<file path="src/rtl/piso_serializer.sv">
// ---------------------------------------------------------------------------
// piso_serializer
//
// Parallel-in, serial-out transmitter for the enable-strobed serial link.
// A WIDTH-bit word is accepted through a ready/load handshake and then
// shifted out MSB first, one bit per enable strobe. A receiver that shifts
// serial_out into its LSB on the same strobes ends up holding the word.
//
// Build option:
//   PISO_PARITY_EN - when defined, the even-parity bit of the loaded word is
//                    sent as one extra bit after the data bits, so a
//                    transfer takes WIDTH+1 strobes instead of WIDTH.
//                    The port list is the same in both builds.
//
// Parameters:
//   WIDTH      data word width in bits (2 or more)
//
// Ports:
//   clk        system clock, rising-edge active
//   resetn     asynchronous active-low reset
//   load       request to accept data_in (only honoured while ready=1)
//   data_in    parallel word, captured on the accepted load edge
//   enable     shift strobe; each high cycle while busy consumes one bit
//   serial_out current serial bit, valid while busy, 0 otherwise
//   ready      high when idle and able to accept a load
//   busy       high while a word (plus parity, if built in) is being sent
//   done       one-cycle pulse after the last bit has been consumed
// ---------------------------------------------------------------------------
module piso_serializer #(
    parameter int WIDTH = 4
) (
    input  logic             clk,
    input  logic             resetn,
    input  logic             load,
    input  logic [WIDTH-1:0] data_in,
    input  logic             enable,
    output logic             serial_out,
    output logic             ready,
    output logic             busy,
    output logic             done
);

    // Counter is wide enough to hold WIDTH, the highest bit index reached
    // when the parity bit is appended.
    localparam int CNT_W = $clog2(WIDTH + 1);

`ifdef PISO_PARITY_EN
    localparam int LAST_IDX = WIDTH;
`else
    localparam int LAST_IDX = WIDTH - 1;
`endif

    localparam logic [CNT_W-1:0] LAST = CNT_W'(LAST_IDX);

    typedef enum logic {
        ST_IDLE  = 1'b0,
        ST_SHIFT = 1'b1
    } state_t;

    state_t           state_q, state_d;
    logic [WIDTH-1:0] shift_q, shift_d;
    logic [CNT_W-1:0] cnt_q,   cnt_d;
    logic             done_q,  done_d;
`ifdef PISO_PARITY_EN
    logic             parity_q, parity_d;
`endif

    // -----------------------------------------------------------------------
    // Next-state logic
    // -----------------------------------------------------------------------
    always_comb begin
        // NOTE: every signal gets a default before the case so no path leaves
        // it unassigned; an unassigned path would infer a latch.
        state_d = state_q;
        shift_d = shift_q;
        cnt_d   = cnt_q;
        done_d  = 1'b0;
`ifdef PISO_PARITY_EN
        parity_d = parity_q;
`endif

        case (state_q)
            ST_IDLE: begin
                // enable is deliberately ignored here: the load cycle never
                // consumes a bit.
                if (load) begin
                    shift_d = data_in;
                    cnt_d   = '0;
                    state_d = ST_SHIFT;
`ifdef PISO_PARITY_EN
                    parity_d = ^data_in;
`endif
                end
            end

            ST_SHIFT: begin
                // load is ignored while busy; data_in is not sampled.
                if (enable) begin
                    shift_d = {shift_q[WIDTH-2:0], 1'b0};
                    if (cnt_q == LAST) begin
                        // Clearing instead of incrementing keeps the counter
                        // from ever wrapping past its range.
                        cnt_d   = '0;
                        state_d = ST_IDLE;
                        done_d  = 1'b1;
                    end else begin
                        cnt_d = cnt_q + 1'b1;
                    end
                end
            end

            default: begin
                state_d = ST_IDLE;
            end
        endcase
    end

    // -----------------------------------------------------------------------
    // State registers
    // -----------------------------------------------------------------------
    // NOTE: sequential state uses non-blocking assignments so every flop
    // samples the pre-edge values, independent of statement order.
    always_ff @(posedge clk or negedge resetn) begin
        if (!resetn) begin
            state_q <= ST_IDLE;
            shift_q <= '0;
            cnt_q   <= '0;
            done_q  <= 1'b0;
        end else begin
            state_q <= state_d;
            shift_q <= shift_d;
            cnt_q   <= cnt_d;
            done_q  <= done_d;
        end
    end

`ifdef PISO_PARITY_EN
    always_ff @(posedge clk or negedge resetn) begin
        if (!resetn) begin
            parity_q <= 1'b0;
        end else begin
            parity_q <= parity_d;
        end
    end
`endif

    // -----------------------------------------------------------------------
    // Outputs
    // -----------------------------------------------------------------------
    // serial_out is combinational from the register so the first bit is
    // already valid in the first SHIFT cycle; it is forced low when idle.
    logic serial_bit;

`ifdef PISO_PARITY_EN
    // After WIDTH shifts the register is all zeros; the parity bit is
    // selected in its place for the final strobe.
    assign serial_bit = (cnt_q == LAST) ? parity_q : shift_q[WIDTH-1];
`else
    assign serial_bit = shift_q[WIDTH-1];
`endif

    assign serial_out = (state_q == ST_SHIFT) & serial_bit;
    assign ready      = (state_q == ST_IDLE);
    assign busy       = (state_q == ST_SHIFT);
    assign done       = done_q;

endmodule
</file>
<file path="config.mk">
export PLATFORM = ihp-sg13g2
export DESIGN_NAME = piso_serializer
export DESIGN_NICKNAME = d
export VERILOG_FILES = /design/src/rtl/piso_serializer.sv
export SDC_FILE = /design/constraint.sdc
export NUM_CORES = 1
export LEC_CHECK = 0
export BUFFER_PORTS_ARGS = -buffer_cell sg13g2_buf_4
export CAP_MARGIN = 30
export CORE_AREA = 22 22 85 88
export DETAILED_ROUTE_END_ITERATION = 7
export DIE_AREA = 0 0 107 110
export GPL_TIMING_DRIVEN = 0
export MAX_ROUTING_LAYER = Metal4
export PLACE_DENSITY = 0.37
export SLEW_MARGIN = 10
export SYNTH_ARGS = -nofsm -noshare
export SYNTH_HDL_FRONTEND = slang
export SYNTH_SLANG_ARGS = --single-unit
</file>
<file path="constraint.sdc">
create_clock -name clk -period 0.9 [get_ports clk]
set_clock_uncertainty 0.2 [all_clocks]
set_input_delay 0.045 -clock clk [delete_from_list [all_inputs] [get_ports clk]]
set_output_delay 0.045 -clock clk [all_outputs]
set_load 0.02 [all_outputs]
</file>
# Word-level counts from Yosys, hierarchy flattened
# Index checks and enable logic that the tools add are counted.
[classes]
eq_ne = 3
div = 0
n_mul = 0
shifts = 0
reduce_logical = 1
bitwise = 2
mux = 14
order_cmp = 0
add_sub_neg = 1
[ops]
columns = ["op", "n"]
rows = [
  ["3-bit two-way mux", 3],
  ["4-bit two-way mux", 2],
  ["4-bit one-hot mux with 2 select lines", 1],
  ["1-bit two-way mux", 6],
  ["3-bit one-hot mux with 2 select lines", 1],
  ["2-bit inequality test, second input constant", 2],
  ["3-bit by 1-bit adder with 3-bit output, second input constant", 1],
  ["3-bit by 2-bit == test with 1-bit output, second input constant", 1],
  ["1-bit one-hot mux with 2 select lines", 1],
  ["2-bit AND reduction", 1],
  ["1-bit AND", 1],
  ["1-bit inverter", 1],
]
[word_totals]
word_cells = 25
latchBits = 0
mem_count = 0
mem_bits_rw = 0
ff_bits = 9
mem_bits_ro = 0
out_inout_bits = 4

# Logic depth before layout (Yosys ltp)
# Gate-level depths: netlist of the first run.
[depth]
depth_word = 4
ltp_mapped = 4
ltp_nobuf = 3

# Least setup slack after synthesis of the first run
# No wires, ideal clock.
[synth_path]
path_kind = "reg-to-reg"
start = "register state_q, in the netlist busy"
end = "register cnt_q[0]"
slack_ns = 0.057
setup_ns = 0.129
arrival_time_ns = 0.514
t_required_ns = 0.571
stages_incl_launch_ff = 4
path_cell_list = "dfrbpq_1 inv_1 nand3_1 o21ai_1"
[synth_between]
elab_chain_cells = 3
[synth_rtl]
columns = ["element", "line", "text"]
rows = [
  ["from (decl)", "60", "state_t state_q, state_d;"],
  ["from (signal assigned)", "130", "state_q <= state_d;"],
  ["1-bit inverter *", "n/a", ""],
  ["named net ready", "38", "output logic ready,"],
  ["2-bit inequality test (no source line)", "n/a", ""],
  ["2-bit AND reduction (no source line)", "n/a", ""],
  ["to (signal assigned)", "132", "cnt_q <= cnt_d;"],
  ["to (decl)", "62", "logic [CNT_W-1:0] cnt_q, cnt_d;"],
]
# The timed path passes the listed nets; every way through them passes the cells marked *.
# A chain may end at the register's enable or synchronous reset.

# Worst setup path in the final report of the first run
[layout_path]
start = "register state_q, in the netlist busy"
end = "register state_q, in the netlist busy"
[layout_between]
elab_chain_cells = 2
[layout_rtl]
columns = ["element", "line", "text"]
rows = [
  ["1-bit inverter", "n/a", ""],
  ["1-bit one-hot mux with 2 select lines *", "82", "case (state_q)"],
  ["named net state_d", "60", ""],
]
# Marked as above.

==> impl_metrics.py, run 1 <==
metrics = {
    "run_status": {
        "run_status": "finished with violations",
        "violations": "hold timing",
    },
    "synthesis": {
        "synth.cell_area_um2": 813,
        "synth_fp_nets": 53,
        "yosysWarnings": 1,
        "avgSynthCellArea_um2": 18.1,
        "yosys.area.top_type": "dfrbpq_1",
        "synth_seq_cells": 9,
        "syn_inst": 45,
        "synth.distinct_cells": 18,
        "synth_top_area_share_pct": 54.2,
        "yosys_most_used_dff": "dfrbpq_1",
        "yosysSeqAreaShare_pct": 54.2,
        "synthTopCellsByArea": "dfrbpq_1 54%, o21ai_1 7.8%, mux2_1 6.7%, a21oi_1 5.6%, nand2b_1 3.3%",
    },
    "timing": {
        "hold_viol_final": 4,
        "fin_crit_sh_pct": 99.6,
        "fmax_ghz": 1.12,
        "maxSlewViolCount": 0,
        "rsz0062_at_grt": "yes",
        "finalSetupViolCount": 0,
        "hold_slack_ps": -27.1,
        "period_minus_slack_ps": 897,
        "fin_ws_ps": 3.32,
        "tightest_slew_ps": 243,
        "relSlewSlack_pct": 90.3,
        "drv_fanout": 0,
    },
    "critical_path": {
        "required_ps": 750,
        "crit_path_start_kind": "register",
        "end_kind": "register",
        "path_class": "reg -> reg",
        "arrival_ps": 750,
        "crit_fanout": 3,
    },
    "cells_and_area": {
        "register_area_um2": 443,
        "multiInputGateArea_um2": 337,
        "diodes": 0,
        "final_core_util_pct": 30.2,
        "nFillCells": 281,
        "stdcell_count": 73,
        "area.growth.synth_to_final_pct": 50.0,
        "drive_gt1_share_pct": 30.1,
        "fin_nets": 82,
    },
    "pwr": {
        "cell_internal_pwr_w": 0.00114,
        "leakage_nw": 183,
        "switching_share_pct": 24.8,
        "p_switching_w": 0.000375,
        "p_clk_share_pct": 10.4,
        "ir_drop_mv": 7.07,
        "p_per_area_nw_per_um2": 1240,
        "pwr-share-seq_pct": 54.0,
        "comb_power_share_pct": 35.6,
    },
    "die": {
        "chipWidth_um": 107,
        "initial_core_util_pct": 20.1,
        "rows": 17,
        "die_h_um": 110,
        "core_area_um2": 4040,
        "tap_cells": 0,
        "die-area_um2": 11800,
        "ioPinCount": 12,
    },
    "global_routing": {
        "grt_overflow_total": 0,
        "grt_pass1_wl_um": 2810,
        "grt_use_total_pct": 3.22,
        "antenna_found_initial": 0,
        "grt_max_degree": 9,
        "grt_pass1_vias": 449,
    },
    "route": {
        "drtAntennaViolNets": 0,
        "drcViolationCount": 0,
        "wl_per_cell_um": 23.6,
        "route.final.wire_length_um": 1720,
        "num_vias": 367,
        "dr.pass1.iters": 4,
        "routed_via_density": 5.03,
        "drtIter0Drc": 7,
    },
    "clock_tree": {
        "hold_buffers": 8,
        "clk_pin_slew_ps": 60,
        "htreeDepth": 1,
        "clk_path_buf_depth": 2,
        "cts_tree": "done",
        "cts-root-buf": "buf_2",
        "clkLatencyLatePin_ps": 160,
        "cts_buffers": 3,
        "clkSinkCount": 9,
    },
    "place": {
        "dpl.hpwl_um": 1210,
        "dp_cells": 58,
        "dp_slack_ps": -77.6,
        "io_buffer_count": 10,
        "place.gp.congestion": 0.567,
    },
    "min_path": {
        "hp-class": "in -> reg",
    },
    "flow_run": {
        "maxCapViolCount": 0,
    },
}
state kept, by name (all words and copies together) (netlist names):
register  count
busy          1
cnt_q         3
done          1
shift_q       4
worst paths after layout:
path                           from  slack, ps  cells after the start          to
min in group asynchronous    resetn        130                      2        busy
max in group asynchronous    resetn        250                      2  shift_q[0]
max reg2reg                    busy          3                      4        busy
min                            load        -30                      4  shift_q[3]
min reg2reg                cnt_q[2]         80                      1        done
max                            busy          3                      4        busy
area by class of cell:
type	count	share of cell area [%]
inverter	2	1.34
timing repair buffer	24	28.1
buffer	2	3.87
clock inverter	1	0.446
clock buffer	3	2.23
multi-input combinational	32	27.7
sequential	9	36.3
power groups by stage:
| stage | sequential [W] | combinational [W] | clock [W] |
|---|---|---|---|
| 2_1_floorplan | 0.000814 | 0.000236 | 0 |
| 3_3_place_gp | 0.000820 | 0.000394 | 0 |
| 3_5_place_dp | 0.000822 | 0.000400 | 0 |
| 4_1_cts | 0.000816 | 0.000584 | 0.000167 |
| 5_1_grt | 0.000831 | 0.000592 | 0.000184 |
| 6_report | 0.000817 | 0.000540 | 0.000157 |
logic make-up (layout without fill, tap and decap cells):
family | after synthesis | in the layout | share of synthesized area, %
buffers and inverters | 4 | 32 | 5.36
AOI/OAI and AO/OA | 12 | 12 | 13.4
and+or+nand+nor | 15 | 15 | 16.7
muxes | 3 | 3 | 6.70
xor gates and xnor gates | 2 | 2 | 3.57
DFF | 9 | 9 | 54.2
metrics by stage:
stage | power, W | TNS, ps | instance area, µm²
after floorplan | 0.00105 | 0 | 813
after global placement | 0.00121 | 0 | 958
after detailed placement | 0.00122 | -199 | 980
after CTS | 0.00157 | -94.7 | 1240
after global routing | 0.00161 | -92.6 | 1220
final | 0.00151 | 0 | 1220
placed cells by master (no fill, tap or decap), drive strengths merged:
cell type,Yosys,final
nor2b,1,1
nand2,1,1
xnor2,1,1
o21ai,7,7
dfrbpq,9,9
dlygate4sd3,0,6
inv,2,3
mux2,3,3
nand3,2,2
a21oi,5,5
nand3b,1,1
xor2,1,1
dlygate4sd2,0,2
nor2,4,4
nand2b,3,3
and2,2,2
buf,2,21
nand4,1,1
Yosys cell counts (all sizes together), types with 2 or more instances:
library cell and n:
a21oi 5, and2 2, buf 2, dfrbpq 9, inv 2, mux2 3, nand2b 3, nand3 2
nor2 4, o21ai 7
metal layers:
metal | up-vias | wire [µm] | track usage, %
Metal5 | - | 0 | -
Metal4 | 0 | 23 | 0
Metal3 | 4 | 653 | 3.38
Metal2 | 148 | 1040 | 6.25
Metal1 | 215 | - | -
timing repair:
item	4_1_cts	5_1_grt
resized for setup	9	8
setup buffers	4	0
pin swaps	0	1
hold endpoints to repair	8	4
cloned	0	0
endpoints found under the setup margin	6	11
critical path, stage by stage (launching register included):
cell and delay, ps:
dfrbpq_2 220, buf_8 80, nand4_1 150, nor2_2 110
a21oi_2 30
No activity file was read; power rests on OpenSTA's default activity.
==> run 2: changes to the inputs <==
--- a/config.mk
+++ b/config.mk
@@ -8,10 +8,11 @@
 export BUFFER_PORTS_ARGS = -buffer_cell sg13g2_buf_4
 export CAP_MARGIN = 30
-export CORE_AREA = 22 22 85 88
+export CORE_AREA = 20 20 83 86
 export DETAILED_ROUTE_END_ITERATION = 7
-export DIE_AREA = 0 0 107 110
+export DIE_AREA = 0 0 103 106
 export GPL_TIMING_DRIVEN = 0
 export MAX_ROUTING_LAYER = Metal4
 export PLACE_DENSITY = 0.37
+export SETUP_SLACK_MARGIN = 0.1
 export SLEW_MARGIN = 10
 export SYNTH_ARGS = -nofsm -noshare
==> constraint.sdc (replaced) <==
create_clock -name clk -period 0.9 [get_ports clk]
set_clock_uncertainty 0.2 [all_clocks]
set_input_delay 0 -clock clk [delete_from_list [all_inputs] [get_ports clk]]
set_output_delay 0 -clock clk [all_outputs]
set_load 0.02 [all_outputs]
==> run 2 against run 1 <==
The run ends with hold timing, setup timing unresolved. Fmax fell by 1.1%. Critical path depth did not move. Worst setup slack got worse by 10 ps. Via count rose by 9.0%. Clock power rose by 9%. Wire length rose by 4.1%. Clock-buffer cell count did not move. First-iteration DRC count rose to 4.7 times the previous value. Non-clock buffer count rose by 2. Design area rose by 11%. Critical endpoint unchanged.
==> impl_metrics.py, run 2 (synthesis results as in run 1) <==
metrics = {
    "timing": {
        "fin_ws_ps": -6.79,
        "hold_viol_final": 8,
        "rsz0062_at_grt": "yes",
        "drv_fanout": 0,
        "maxSlewViolCount": 0,
        "finalSetupViolCount": 2,
        "fin_crit_sh_pct": 101,
        "period_minus_slack_ps": 907,
        "relSlewSlack_pct": 90.2,
        "tightest_slew_ps": 245,
        "hold_slack_ps": -86.9,
        "fmax_ghz": 1.10,
    },
    "cells_and_area": {
        "diodes": 0,
        "final_common_cell": "dfrbpq_1",
        "largest_registers": "shift_q (4), cnt_q (3)",
        "area.growth.synth_to_final_pct": 65.8,
        "largest_reg_flops": 4,
        "nFillCells": 255,
        "multiInputGateArea_um2": 356,
        "drive_gt1_share_pct": 38.7,
        "register_area_um2": 443,
        "regMostFlops": "shift_q",
        "fin_nets": 84,
        "final_cell_mix": "8 x dfrbpq_1, 7 x buf_8, 7 x o21ai_1, 7 x buf_4, 6 x dlygate4sd3_1",
    },
    "route": {
        "route.final.wire_length_um": 1790,
        "num_vias": 400,
        "wl_metal3_um": 865,
        "dr.pass1.iters": 4,
        "drcViolationCount": 0,
        "wl_per_cell_um": 23.9,
        "drtIter0Drc": 33,
        "drtAntennaViolNets": 0,
        "wl_metal2_um": 918,
        "routed_via_density": 5.33,
        "wl_metal4_um": 7,
    },
    "min_path": {
        "hp-class": "in -> reg",
    },
    "critical_path": {
        "required_ps": 750,
        "crit_path_start_kind": "register",
        "arrival_ps": 760,
        "path_delay_family": "simple AND/OR/NAND/NOR gates",
        "r2r-start": "busy",
        "cp-endpoint": "busy",
        "worst_path_max_delay_cell": "dfrbpq_2",
        "end_kind": "register",
        "max_stage_delay_ps": 220,
        "crit_cells": 4,
        "rr_endpoint": "busy",
        "startpoint": "busy",
        "r2r_cells": 4,
        "path_cells": "buf_8 -> nand4_1 -> nor2_2 -> a21oi_2",
        "crit_fanout": 3,
        "path_class": "reg -> reg",
        "r2r_setup_slack_ps": -7,
        "cp_num_buf_inv": 1,
    },
    "die": {
        "chipWidth_um": 103,
        "initial_core_util_pct": 21.5,
        "rows": 16,
        "core_area_um2": 3770,
        "die_h_um": 106,
        "die-area_um2": 10900,
        "tap_cells": 0,
        "ioPinCount": 12,
    },
    "pwr": {
        "p_per_area_nw_per_um2": 1320,
        "leakage_nw": 161,
        "finalPower_w": 0.00178,
        "ir_drop_mv": 7.03,
    },
    "clock_tree": {
        "clk_path_buf_depth": 2,
        "cts-root-buf": "buf_2",
        "clkLatencyLatePin_ps": 160,
        "cts_buffers": 3,
        "htreeDepth": 1,
        "cts_tree": "done",
        "clk_pin_slew_ps": 60,
        "clkSinkCount": 9,
    },
    "global_routing": {
        "grt_use_total_pct": 3.59,
        "antenna_found_initial": 0,
        "grt_overflow_total": 0,
        "grt_pass1_vias": 436,
        "grt_pass1_wl_um": 2820,
        "grt_max_degree": 9,
    },
    "run_status": {
        "run_status": "finished with violations",
        "violations": "hold timing, setup timing",
    },
    "place": {
        "io_buffer_count": 10,
        "place.gp.congestion": 0.601,
        "dpl.hpwl_um": 1200,
    },
    "flow_run": {
        "maxCapViolCount": 0,
    },
}
-- run 2: where the power goes --
part	internal, W	total (W)	switching [W]
Sequential	0.000738	0.000811	0.0000722
Clock	0.0000700	0.000171	0.000100
Combinational	0.000522	0.000796	0.000274
Total	0.00133	0.00178	0.000447
-- run 2: worst min-delay path by stage --
stage,startpoint,to,depth (start not counted)
3_5_place_dp,resetn,shift_q[3],1
3_3_place_gp,enable,shift_q[0],3
4_1_cts,load,shift_q[0],4
2_1_floorplan,resetn,cnt_q[0],0
5_1_grt,load,shift_q[0],4
6_report,load,shift_q[0],4
-- run 2: layout make-up --
class,count,share of cell area [%]
flip-flops and latches,9,32.8
plain buffers,2,3.50
repair buffers,26,33.6
clock inverters,1,0.404
multi-input cells,32,26.4
inverters,2,1.21
clock buffers,3,2.02
-- run 2: repair_timing --
item                       in CTS  in global routing
hold buffers                    5                  1
setup buffers                   4                  3
setup endpoints to repair      11                 12
pin swaps                       2                  3
resized for setup              15                  6
hold endpoints to repair        9                  8
-- run 2: stage by stage --
step | setup WS (ps) | std cells | TNS [ps] | cell area (µm²) | util [%]
floorplan | 82.2 | 45 | 0 | 829 | -
global placement | 62.4 | 55 | 0 | 974 | 25.8
CTS | -8.10 | 71 | -13.8 | 1260 | 33.3
detailed placement | -45.8 | 58 | -107 | 996 | 26.4
finish | -6.79 | 75 | -6.82 | 1350 | 35.7
global route | -61.9 | 75 | -226 | 1350 | 35.7
-- run 2: layer usage --
metal | GRT usage (%) | share of wire [%] | vias up
Metal1 | - | - | 221
Metal5 | - | 0 | -
Metal3 | 4.51 | 48 | 2
Metal4 | 0 | 0.39 | 0
Metal2 | 5.89 | 51 | 177
-- run 2: worst register-to-register path, stage by stage, from the launching register on --
cell and delay [ps]:
dfrbpq_2 220, buf_8 80, nand4_1 150, nor2_2 100, a21oi_2 40
